`config.mk`:
```
export PLATFORM = ihp-sg13g2
export DESIGN_NAME = interrupt_controller
export DESIGN_NICKNAME = d
export VERILOG_FILES = /design/src/rtl/interrupt_controller.sv
export SDC_FILE = /design/constraint.sdc
export NUM_CORES = 1
export LEC_CHECK = 0
export BUFFER_PORTS_ARGS = -buffer_cell sg13g2_buf_4
export CORE_AREA = 30 30 113 116
export DETAILED_ROUTE_END_ITERATION = 10
export DIE_AREA = 0 0 143 146
export SYNTH_ARGS = -nofsm -noshare
export SYNTH_HDL_FRONTEND = slang
export SYNTH_SLANG_ARGS = --single-unit
```
`constraint.sdc`:
```
create_clock -name clk -period 0.8 [get_ports clk]
set_input_delay 0.08 -clock clk [delete_from_list [all_inputs] [get_ports clk]]
set_output_delay 0.08 -clock clk [all_outputs]
set_load 0.01 [all_outputs]
```
`src/rtl/interrupt_controller.sv`:
```
// Three-line interrupt controller: synchronise, edge-detect, latch pending,
// mask, fixed-priority arbitration (line 0 highest) and a req/ack/done
// handshake with the control unit. All outputs come straight from flops.
module interrupt_controller #(
  parameter int                  PC_WIDTH      = 10,
  parameter logic [PC_WIDTH-1:0] VECTOR_BASE   = PC_WIDTH'(10'h3F0),
  parameter int                  VECTOR_STRIDE = 4,
  parameter logic [2:0]          MASK_RESET    = 3'b111
) (
  input  logic                clk,
  input  logic                reset,
  input  logic [2:0]          interrupciones,
  input  logic                mask_we,
  input  logic [2:0]          mask_in,
  input  logic                int_ack,
  input  logic                int_done,
  output logic                int_req,
  output logic [PC_WIDTH-1:0] int_vector,
  output logic [1:0]          int_id,
  output logic                in_service,
  output logic [2:0]          pending,
  output logic [2:0]          mask
);

  typedef enum logic [1:0] {
    IDLE    = 2'd0,
    REQUEST = 2'd1,
    SERVICE = 2'd2
  } state_t;

  // Handler address; the sum wraps naturally at PC_WIDTH bits.
  function automatic logic [PC_WIDTH-1:0] vector_addr(input logic [1:0] id);
    return VECTOR_BASE + PC_WIDTH'(id) * PC_WIDTH'(VECTOR_STRIDE);
  endfunction

  // Fixed priority, lowest index wins. Only called with a non-zero vector.
  function automatic logic [1:0] pick_winner(input logic [2:0] elig);
    if (elig[0])      return 2'd0;
    else if (elig[1]) return 2'd1;
    else              return 2'd2;
  endfunction

  logic [2:0]          sync_p0_q, sync_p1_q, sync_p2_q;
  logic [2:0]          rise_p2;
  logic [2:0]          pending_q, pending_d;
  logic [2:0]          mask_q, mask_d;
  logic [2:0]          eligible;
  logic [2:0]          clr;
  logic                ack_fire;
  logic [1:0]          winner;
  state_t              state_q, state_d;
  logic                int_req_q, int_req_d;
  logic                in_service_q, in_service_d;
  logic [1:0]          int_id_q, int_id_d;
  logic [PC_WIDTH-1:0] int_vector_q, int_vector_d;

  // Stage p0/p1: two-flop synchroniser; p2: history flop for edge detection.
  always_ff @(posedge clk) begin
    if (reset) begin
      sync_p0_q <= '0;
      sync_p1_q <= '0;
      sync_p2_q <= '0;
    end else begin
      sync_p0_q <= interrupciones;
      sync_p1_q <= sync_p0_q;
      sync_p2_q <= sync_p1_q;
    end
  end

  assign rise_p2 = sync_p1_q & ~sync_p2_q;

  // Pending/mask next state: a new edge wins over the acknowledge clear.
  always_comb begin
    ack_fire  = (state_q == REQUEST) && int_ack;
    clr       = ack_fire ? (3'b001 << int_id_q) : 3'b000;
    pending_d = (pending_q & ~clr) | rise_p2;
    mask_d    = mask_we ? mask_in : mask_q;
    eligible  = pending_q & mask_q;
    winner    = pick_winner(eligible);
  end

  // Handshake FSM next state; grant id and vector freeze once requested.
  always_comb begin
    state_d      = state_q;
    int_req_d    = int_req_q;
    in_service_d = in_service_q;
    int_id_d     = int_id_q;
    int_vector_d = int_vector_q;
    case (state_q)
      IDLE: begin
        if (eligible != 3'b000) begin
          state_d      = REQUEST;
          int_req_d    = 1'b1;
          int_id_d     = winner;
          int_vector_d = vector_addr(winner);
        end
      end
      REQUEST: begin
        if (int_ack) begin
          state_d      = SERVICE;
          int_req_d    = 1'b0;
          in_service_d = 1'b1;
        end
      end
      SERVICE: begin
        if (int_done) begin
          state_d      = IDLE;
          in_service_d = 1'b0;
        end
      end
      default: begin
        state_d      = IDLE;
        int_req_d    = 1'b0;
        in_service_d = 1'b0;
      end
    endcase
  end

  // Stage p3: pending, mask, FSM state and registered outputs.
  always_ff @(posedge clk) begin
    if (reset) begin
      pending_q    <= '0;
      mask_q       <= MASK_RESET;
      state_q      <= IDLE;
      int_req_q    <= 1'b0;
      in_service_q <= 1'b0;
      int_id_q     <= 2'd0;
      int_vector_q <= VECTOR_BASE;
    end else begin
      pending_q    <= pending_d;
      mask_q       <= mask_d;
      state_q      <= state_d;
      int_req_q    <= int_req_d;
      in_service_q <= in_service_d;
      int_id_q     <= int_id_d;
      int_vector_q <= int_vector_d;
    end
  end

  assign int_req    = int_req_q;
  assign int_vector = int_vector_q;
  assign int_id     = int_id_q;
  assign in_service = in_service_q;
  assign pending    = pending_q;
  assign mask       = mask_q;

endmodule
```
`ihp-sg13g2_excerpts/config.mk`:
```
# From ihp-sg13g2/config.mk (excerpt)
# A value set with ?= is a default, which the design's own settings replace.
export DONT_USE_CELLS += \
sg13g2_lgcp_1 \
sg13g2_sighold \
sg13g2_slgcp_1 \
sg13g2_dfrbp_2
export CORE_MARGIN ?= 17.5
export PLACE_DENSITY ?= 0.65
export MIN_ROUTING_LAYER    ?= Metal2
export MAX_ROUTING_LAYER    ?= Metal5
```
`ihp-sg13g2_excerpts/tech.lef`:
```
# From ihp-sg13g2/lef/sg13g2_tech.lef (excerpt)
LAYER Metal2
  TYPE ROUTING ;
  DIRECTION VERTICAL ;
  PITCH 0.48 ;
  WIDTH 0.20 ;
END Metal2
LAYER Metal3
  TYPE ROUTING ;
  DIRECTION HORIZONTAL ;
  PITCH 0.42 ;
  WIDTH 0.20 ;
END Metal3
LAYER Metal4
  TYPE ROUTING ;
  DIRECTION VERTICAL ;
  PITCH 0.48 ;
  WIDTH 0.20 ;
END Metal4
LAYER Metal5
  TYPE ROUTING ;
  DIRECTION HORIZONTAL ;
  PITCH 0.42 ;
  WIDTH 0.20 ;
END Metal5
# From ihp-sg13g2/lef/sg13g2_stdcell.lef (excerpt)
SITE CoreSite
  CLASS CORE ;
  SIZE 0.48 BY 3.78 ;
END CoreSite
```
`ihp-sg13g2_excerpts/setRC.tcl`:
```
# From ihp-sg13g2/setRC.tcl (excerpt)
# Resistance in kohm and capacitance in pF, per um of wire. Final timing uses extracted values instead.
set_layer_rc -layer Metal2 -resistance 2.53519E-03 -capacitance 1.69121E-04
set_layer_rc -layer Metal3 -resistance 1.54329E-03 -capacitance 1.82832E-04
set_layer_rc -layer Metal4 -resistance 6.31424E-04 -capacitance 1.66454E-04
set_layer_rc -layer Metal5 -resistance 6.84051E-04 -capacitance 8.57431E-05
set_wire_rc -signal -resistance 2.07259E-03 -capacitance 1.73072E-04
set_wire_rc -clock -resistance 2.48603E-03 -capacitance 1.44812E-04
```
`ihp-sg13g2_excerpts/cells.lib`:
```
/* Excerpt of the cell library that the flow read, with its values unchanged. Cells: for some kinds
   of gate, the type with the most total area after synthesis. Some cells of the worst setup path
   after synthesis are included. Delay tables are given for some arcs of that path, cut to the rows
   and columns near its slews and loads. The other tables are samples, cut to their first index
   points. Other cells, attributes and tables are omitted. */
/* ihp-sg13g2/lib/sg13g2_stdcell_typ_1p20V_25C.lib */
library (sg13g2_stdcell_typ_1p20V_25C) {
  delay_model : table_lookup;
  capacitive_load_unit (1,pf);
  leakage_power_unit : "1pW";
  time_unit : "1ns";
  voltage_unit : "1V";
  input_threshold_pct_fall : 50;
  input_threshold_pct_rise : 50;
  nom_temperature : 25;
  nom_voltage : 1.2;
  output_threshold_pct_fall : 50;
  output_threshold_pct_rise : 50;
  slew_lower_threshold_pct_fall : 20;
  slew_lower_threshold_pct_rise : 20;
  slew_upper_threshold_pct_fall : 80;
  slew_upper_threshold_pct_rise : 80;
  operating_conditions (sg13g2_stdcell_typ_1p20V_25C) {
    process : 1;
    temperature : 25;
    voltage : 1.2;
  }
  power_lut_template (POWER_7x7ds1) {
    variable_1 : input_transition_time;
    variable_2 : total_output_net_capacitance;
  }
  lu_table_template (TIMING_DELAY_7x7ds1) {
    variable_1 : input_net_transition;
    variable_2 : total_output_net_capacitance;
  }
  power_lut_template (passive_POWER_7x1ds1) {
    variable_1 : input_transition_time;
  }
  cell (sg13g2_a21oi_1) {
    area : 9.072;
    pin (Y) {
      direction : "output";
      function : "!((A1*A2)+B1)";
      max_capacitance : 0.3;
      timing () {
        related_pin : "A2";
        timing_sense : negative_unate;
        timing_type : combinational;
        cell_fall (TIMING_DELAY_7x7ds1) {
          index_1 ("0.0186, 0.0966");
          index_2 ("0.001, 0.0234");
          values ( \
            "0.0437264, 0.138243", \
            "0.0725252, 0.175583" \
          );
        }
      }
    }
    pin (A1) {
      direction : "input";
      capacitance : 0.00301392;
    }
    pin (A2) {
      direction : "input";
      capacitance : 0.00304949;
    }
    pin (B1) {
      direction : "input";
      capacitance : 0.00287829;
    }
  }
  cell (sg13g2_buf_1) {
    area : 7.2576;
    cell_leakage_power : 110.317;
    pin (X) {
      direction : "output";
      function : "A";
      max_capacitance : 0.3;
    }
    pin (A) {
      direction : "input";
      capacitance : 0.00226339;
    }
  }
  cell (sg13g2_dfrbpq_1) {
    area : 48.9888;
    cell_leakage_power : 510.516;
    pin (Q) {
      direction : "output";
      function : "IQ";
      max_capacitance : 0.3;
      timing () {
        related_pin : "CLK";
        timing_sense : non_unate;
        timing_type : rising_edge;
        cell_fall (TIMING_DELAY_7x7ds1) {
          index_1 ("0.0186, 0.0966, 0.174");
          index_2 ("0.001, 0.0234");
          values ( \
            "0.154285, 0.209118", \
            "0.191894, 0.246853", \
            "0.217177, 0.272107" \
          );
        }
      }
    }
    pin (CLK) {
      direction : "input";
      capacitance : 0.00276968;
      internal_power () {
        rise_power (passive_POWER_7x1ds1) {
          index_1 ("0.0186, 0.0966, 0.174");
          values ( \
            "0.0110468, 0.0106605, 0.0106869" \
          );
        }
      }
    }
    pin (D) {
      direction : "input";
      capacitance : 0.00141962;
    }
    pin (RESET_B) {
      direction : "input";
      capacitance : 0.00508666;
    }
    ff (IQ,IQN) {
      clear : "RESET_B'";
      clocked_on : "CLK";
      next_state : "D";
    }
  }
  cell (sg13g2_nand2_1) {
    area : 7.2576;
    cell_leakage_power : 81.2456;
    pin (Y) {
      direction : "output";
      function : "!(A*B)";
      max_capacitance : 0.3;
    }
    pin (A) {
      direction : "input";
      capacitance : 0.00288593;
    }
    pin (B) {
      direction : "input";
      capacitance : 0.00297812;
    }
  }
  cell (sg13g2_nand3b_1) {
    area : 12.7008;
    pin (Y) {
      direction : "output";
      function : "!(!A_N*B*C)";
      max_capacitance : 0.3;
      timing () {
        related_pin : "A_N";
        timing_sense : positive_unate;
        timing_type : combinational;
        cell_fall (TIMING_DELAY_7x7ds1) {
          index_1 ("0.0186, 0.0966, 0.174");
          index_2 ("0.001, 0.0234");
          values ( \
            "0.0761481, 0.214057", \
            "0.107709, 0.245637", \
            "0.127132, 0.265134" \
          );
        }
      }
    }
    pin (A_N) {
      direction : "input";
      capacitance : 0.00222256;
    }
    pin (B) {
      direction : "input";
      capacitance : 0.00297309;
    }
    pin (C) {
      direction : "input";
      capacitance : 0.00298984;
    }
  }
  cell (sg13g2_nor2b_1) {
    area : 9.072;
    cell_leakage_power : 130.258;
    pin (Y) {
      direction : "output";
      function : "!(A+!B_N)";
      max_capacitance : 0.3;
      internal_power () {
        related_pin : "B_N";
        rise_power (POWER_7x7ds1) {
          index_1 ("0.0186, 0.0966");
          index_2 ("0.001, 0.0234");
          values ( \
            "0.00436584, 0.0045332", \
            "0.00426615, 0.00448037" \
          );
        }
      }
    }
    pin (A) {
      direction : "input";
      capacitance : 0.00292348;
    }
    pin (B_N) {
      direction : "input";
      capacitance : 0.00226593;
    }
  }
  cell (sg13g2_o21ai_1) {
    area : 9.072;
    cell_leakage_power : 126.64;
    pin (Y) {
      direction : "output";
      function : "!((A1+A2)*B1)";
      max_capacitance : 0.3;
      timing () {
        related_pin : "A1";
        timing_sense : negative_unate;
        timing_type : combinational;
        cell_rise (TIMING_DELAY_7x7ds1) {
          index_1 ("0.0186, 0.0966, 0.174");
          index_2 ("0.001, 0.0234, 0.039");
          values ( \
            "0.0668415, 0.223627, 0.330984", \
            "0.0953483, 0.256032, 0.363672", \
            "0.113884, 0.283765, 0.391799" \
          );
        }
      }
    }
    pin (A1) {
      direction : "input";
      capacitance : 0.00337155;
    }
    pin (A2) {
      direction : "input";
      capacitance : 0.0033406;
    }
    pin (B1) {
      direction : "input";
      capacitance : 0.00320963;
    }
  }
}
```
# Word-level counts from Yosys, hierarchy flattened
# Cells that the tools add are included.
[classes] addsub=1 multipliers=0 div_mod_pow=0 order_cmp=0 eq_ne=5 shift=1 muxes=13 bitwise=8 reduce_logical=7
[op_table] operator="2-bit two-way mux" n=5
[op_table] operator="3-bit AND" n=3
[op_table] operator="3-bit AND reduction" n=3
[op_table] operator="5-bit by 5-bit adder with 6-bit output, first input constant" n=1
[op_table] operator="2-bit inequality test, second input constant" n=3
[op_table] operator="3-bit inverter" n=2
[op_table] operator="1-bit one-hot mux with 3 select lines" n=2
[op_table] operator="2-bit one-hot mux with 3 select lines" n=1
[op_table] operator="1-bit two-way mux" n=4
[op_table] operator="3-bit two-way mux" n=1
[op_table] operator="3-bit OR" n=1
[op_table] operator="3-bit nonzero test" n=1
[op_table] operator="1-bit by 2-bit << shifter with 3-bit output, first input constant" n=1
[op_table] operator="2-bit by 1-bit equality test with 1-bit output, second input constant" n=1
[op_table] operator="2-bit equality test, second input constant" n=1
[op_table] operator="2-bit logical NOT" n=1
[op_table] operator="1-bit inverter" n=2
[op_table] operator="2-bit AND reduction" n=1
[op_table] operator="1-bit logical AND" n=1
[word_totals] register_bits=31 latch_bits=0 ramBits=0 romBits=0 inputBits=11 output_inout_bits=20 n_memories=0

# Depth between registers and ports, before layout
[depth] ltp_word=6 depth_mapped=4

# Worst setup path after synthesis
# Ideal clock, no wire load.
[synth_path] kind="register to register" startpoint="register state_q[1]" endpoint="register pending_q[2] (netlist: pending[2])" arrival_ps=587 required_time_ps=674 slack_ps=87 path_stages_with_launch=4 n_path_buf=0 cell_sequence="dfrbpq_1 -> nand3b_1 -> o21ai_1 -> a21oi_1"
[synth_via] elab_chain_len=6
[synth_rtl] element="from (decl)" line_no="51" source="state_t state_q, state_d;"
[synth_rtl] element="from (signal assigned)" line_no="132" source="state_q <= state_d;"
[synth_rtl] element="2-bit by 1-bit equality test with 1-bit output" line_no="74" source="ack_fire = (state_q == REQUEST) && int_ack;"
[synth_rtl] element="1-bit logical AND" line_no="74"
[synth_rtl] element="3-bit two-way mux" line_no="75" source="clr = ack_fire ? (3'b001 << int_id_q) : 3'b000;"
[synth_rtl] element="3-bit inverter" line_no="76" source="pending_d = (pending_q & ~clr) | rise_p2;"
[synth_rtl] element="3-bit AND" line_no="76"
[synth_rtl] element="3-bit OR" line_no="76"
[synth_rtl] element="to (signal assigned)" line_no="130" source="pending_q <= pending_d;"
[synth_rtl] element="to (decl)" line_no="45" source="logic [2:0] pending_q, pending_d;"
# Every way passes these cells.
# A chain may end at the register's enable or synchronous reset.

# Worst setup path after layout
[layout_path] startpoint="register state_q[1]" endpoint="register state_q[0]"
[layout_via] elab_chain_len=3 word_cells_on_any_way=8
[layout_rtl] element="2-bit equality test, or another cell as far along" line_no="89" source="case (state_q)"
[layout_rtl] element="2-bit inequality test (no source line)"
[layout_rtl] element="3-bit AND reduction (no source line)"
# Several ways; a longest one is shown, not always the timed one.

# The excerpt's cells in the synthesized netlist
[synth_cell_usage] lib_cell="dfrbpq_1" n=21 area_um2=1028.8
[synth_cell_usage] lib_cell="nor2b_1" n=12 area_um2=108.9
[synth_cell_usage] lib_cell="buf_1" n=11 area_um2=79.8
[synth_cell_usage] lib_cell="o21ai_1" n=7 area_um2=63.5
[synth_cell_usage] lib_cell="nand2_1" n=7 area_um2=50.8
[synth_cell_usage] lib_cell="a21oi_1" n=5 area_um2=45.4
[synth_cell_usage] lib_cell="nand3b_1" n=2 area_um2=25.4
[synth_cell_usage] lib_cell="other types (16)" n=29 area_um2=268.5
[synth_cell_usage] lib_cell="all cells" n=94 area_um2=1671.0

# Worst setup path after synthesis, arc by arc
# Ideal clock, no wire load.
[synth_path_start] kind="register to register" launch_clk_at_ns=0.0000
[synth_arcs] lib_cell="dfrbpq_1" pins="CLK to Q" edges="rise to fall" input_slew_ns=0.0000 load_cap_pF=0.0192 arc_delay_ns=0.1898
[synth_arcs] lib_cell="nand3b_1" pins="A_N to Y" edges="fall to fall" input_slew_ns=0.0667 load_cap_pF=0.0178 arc_delay_ns=0.1987
[synth_arcs] lib_cell="o21ai_1" pins="A1 to Y" edges="fall to rise" input_slew_ns=0.1713 load_cap_pF=0.0031 arc_delay_ns=0.1291
[synth_arcs] lib_cell="a21oi_1" pins="A2 to Y" edges="rise to fall" input_slew_ns=0.0820 load_cap_pF=0.0014 arc_delay_ns=0.0691
[synth_capture] arrival_ns=0.5868 required_time_ns=0.6739 slack_ns=0.0871

==> reports/metrics.cfg <==
[placement]
dp_cells = 141
port_buffers = 22
place.detailed.hpwl_mm = 2.63
gp_congestion = 0.489

[logic_synthesis]
synthesis.area_sq_mm = 0.00167
synthMuxAreaShare_pct = 0
synth_comb_area_leader = simple AND/OR/NAND/NOR gates
postSynthAreaPerCell_sq_um = 17.8
synth_xor_area_share_pct = 0
yosys_most_used_dff = dfrbpq_1
synth_seq_cells = 21
synthDistinctLibCells = 23
synthSimpleGateAreaFrac_pct = 22.5
ys_warn_count = 1
seq_area_frac_synth_pct = 61.6
syn-instance-count = 94
synth-compound-area-share_pct = 8.79

[drt]
dr.pass1.iters = 2
vias = 679
postRouteAntennaNets = 0
first_iter_violations = 10
routed_via_density = 4.53
drc_errors = 0
drt-total-wl_mm = 3.20
wl_per_cell_microns = 21.3

[cts]
cts_buffers = 5
clock_latency_ns = 0.19
clk_pin_slew_ns = 0.04
clkSinkCount = 21
clock_path_buffers = 2
cts_tree = done
cts_resized = 0
cts-root-buf = buf_4
hold_buffers = 0
htreeDepth = 2
cts_setup_buffers = 0

[critical_path]
critical-path-top-delay-family = compound AO/OA/AOI/OAI gates
start_kind = flop
slowest_stage = dfrbpq_1
critPathArrivalTime_ns = 0.80
crit_type = reg2reg
path_cells = or2_2, a21o_1, a221oi_1
path_buf_inv = 0
path_max_fanout = 5
worst_ep_required_time_ns = 0.85
max_stage_delay_ns = 0.21
end_kind = flop

[timing]
fmax_mhz = 1340
rsz0062_at_grt = false
relSlewSlack_pct = 94.7
whs_ns = 0.0386
finalSetupViolCount = 0
fin_setup_tns_ns = 0
drv_fanout = 0
max_slew.worst_pin.slew_ns = 0.132
clock_skew_ns = 0.00148
final-hold-violation-count = 0
final.min_clock_period_ns = 0.745
post-route-period-util_pct = 93.1
finalMaxSlewViolations = 0

[power]
clkPwrFrac_pct = 21.6
peakVddDrop_v = 0.00445
power_leakage_nw = 298
power_density_mw_per_mm2 = 953
p_int_w = 0.00182
p_sw_w = 0.000348
p_comb_share_pct = 9.5
seqPwrFrac_pct = 68.8
switching_share_pct = 16.0

[global_routing]
use_metal4_pct = 0
antenna_found_initial = 0
groute.usage.overall_pct = 2.19
grt_overflow_total = 0
grt_pass1_wl_mm = 4.80
top_usage_layer = Metal2
grt_max_degree = 9
grt_util_metal2_pct = 4.83
grt_pass1_vias = 720
metal3_usage_pct = 3.98

[cells_and_area]
layout.cells.non_filler = 150
drive_gt1_share_pct = 20.7
multi_input_area_sq_um = 523
nets = 160
area_delta_synth_final_pct = 36.2
n_fill_cell = 451
area.sequential_sq_mm = 0.00103
n_antenna_cell = 0

[run_status]
status = completed

[min_path]
hold_path_class = in2reg

[floorplan]
initial_utilization_pct = 24.3
n_tap_cell = 0
core-area_sq_mm = 0.00687
die-area_sq_mm = 0.0209
die_h_microns = 146
die_w_microns = 143
io_pins = 31
num_rows = 22

[job]
drv_cap = 0

==> sequential cells by signal, summed over array words and instances, names as in the netlist <==
register and cells:
sync_p0_q 3, int_req 1, pending 3, in_service 1
sync_p2_q 3, int_id 2, state_q 2, mask 3
sync_p1_q 3
==> metal layers <==
| metal | up-vias | wire length, microns |
|---|---|---|
| Metal5 | - | 0 |
| Metal3 | 0 | 1580 |
| Metal2 | 280 | 1610 |
| Metal4 | 0 | 0 |
| Metal1 | 399 | - |
==> power by group through the flow <==
stage                     Sequential, W  Combinational [W]  Clock [W]
after global placement          0.00151           0.000202          0
after floorplan                 0.00152          0.0000995          0
after detailed placement        0.00151           0.000204          0
final                           0.00149           0.000207   0.000470
after CTS                       0.00149           0.000205   0.000496
after global routing            0.00150           0.000234   0.000531
==> cells by family after synthesis <==
kind of cell,after synthesis
buf+inv,15
simple gates,41
compound gates,15
other cells,2
flops,21
==> cell type report <==
class	count	area share (%)
clock buffers	5	3.19
inverters	3	0.718
tie cells	29	9.25
multi-input cells	56	23.0
repair buffers	33	17.9
flip-flops and latches	21	45.2
clock inverters	3	0.718
==> cell usage after synthesis, types with 2 or more instances <==
cell type | n | share of area [%]
inv_1 | 3 | 0.98
nand3b_1 | 2 | 1.5
nand2_1 | 7 | 3.0
and2_1 | 2 | 1.1
dfrbpq_1 | 21 | 62
nor2b_1 | 12 | 6.5
nand2b_1 | 5 | 2.7
a21oi_1 | 5 | 2.7
nor2_1 | 5 | 2.2
nand3_1 | 3 | 1.6
buf_1 | 11 | 4.8
o21ai_1 | 7 | 3.8
==> worst paths after layout <==
check / from / end / slack, ns / cells past startpoint
setup / recovery: state_q[1] / state_q[0] / 0.06 / 3
hold / removal: interrupciones[0] / sync_p0_q[0] / 0.04 / 2
setup reg to reg: state_q[1] / state_q[0] / 0.06 / 3
hold reg to reg: sync_p0_q[0] / sync_p1_q[0] / 0.26 / 1
==> cells in the final DEF, fill, tap and decap left out <==
cell      instances
a21o_1            1
a21oi_1           5
a221oi_1          1
a22oi_1           1
and2_1            2
buf_1             9
buf_2             1
buf_4            28
dfrbpq_1         21
inv_1             6
nand2_1           7
nand2b_1          5
nand3_1           3
nand3b_1          2
nand4_1           1
nor2_1            5
nor2b_1          12
nor3_1            1
nor4_1            1
nor4_2            1
o21ai_1           7
or2_2             1
tiehi            27
tielo             2
==> per-stage QoR <==
stage | area (sq um) | power, W | setup WS, ns | util [%]
5_1_grt | 2280 | 0.00226 | 0.00393 | 33.1
4_1_cts | 2260 | 0.00219 | 0.0399 | 32.9
6_report | 2280 | 0.00217 | 0.0553 | 33.1
3_5_place_dp | 2170 | 0.00171 | 0.0573 | 31.6
3_3_place_gp | 2170 | 0.00171 | 0.0767 | 31.6
2_1_floorplan | 1870 | 0.00162 | 0.0871 | -
(Power assumes the default switching activity.)
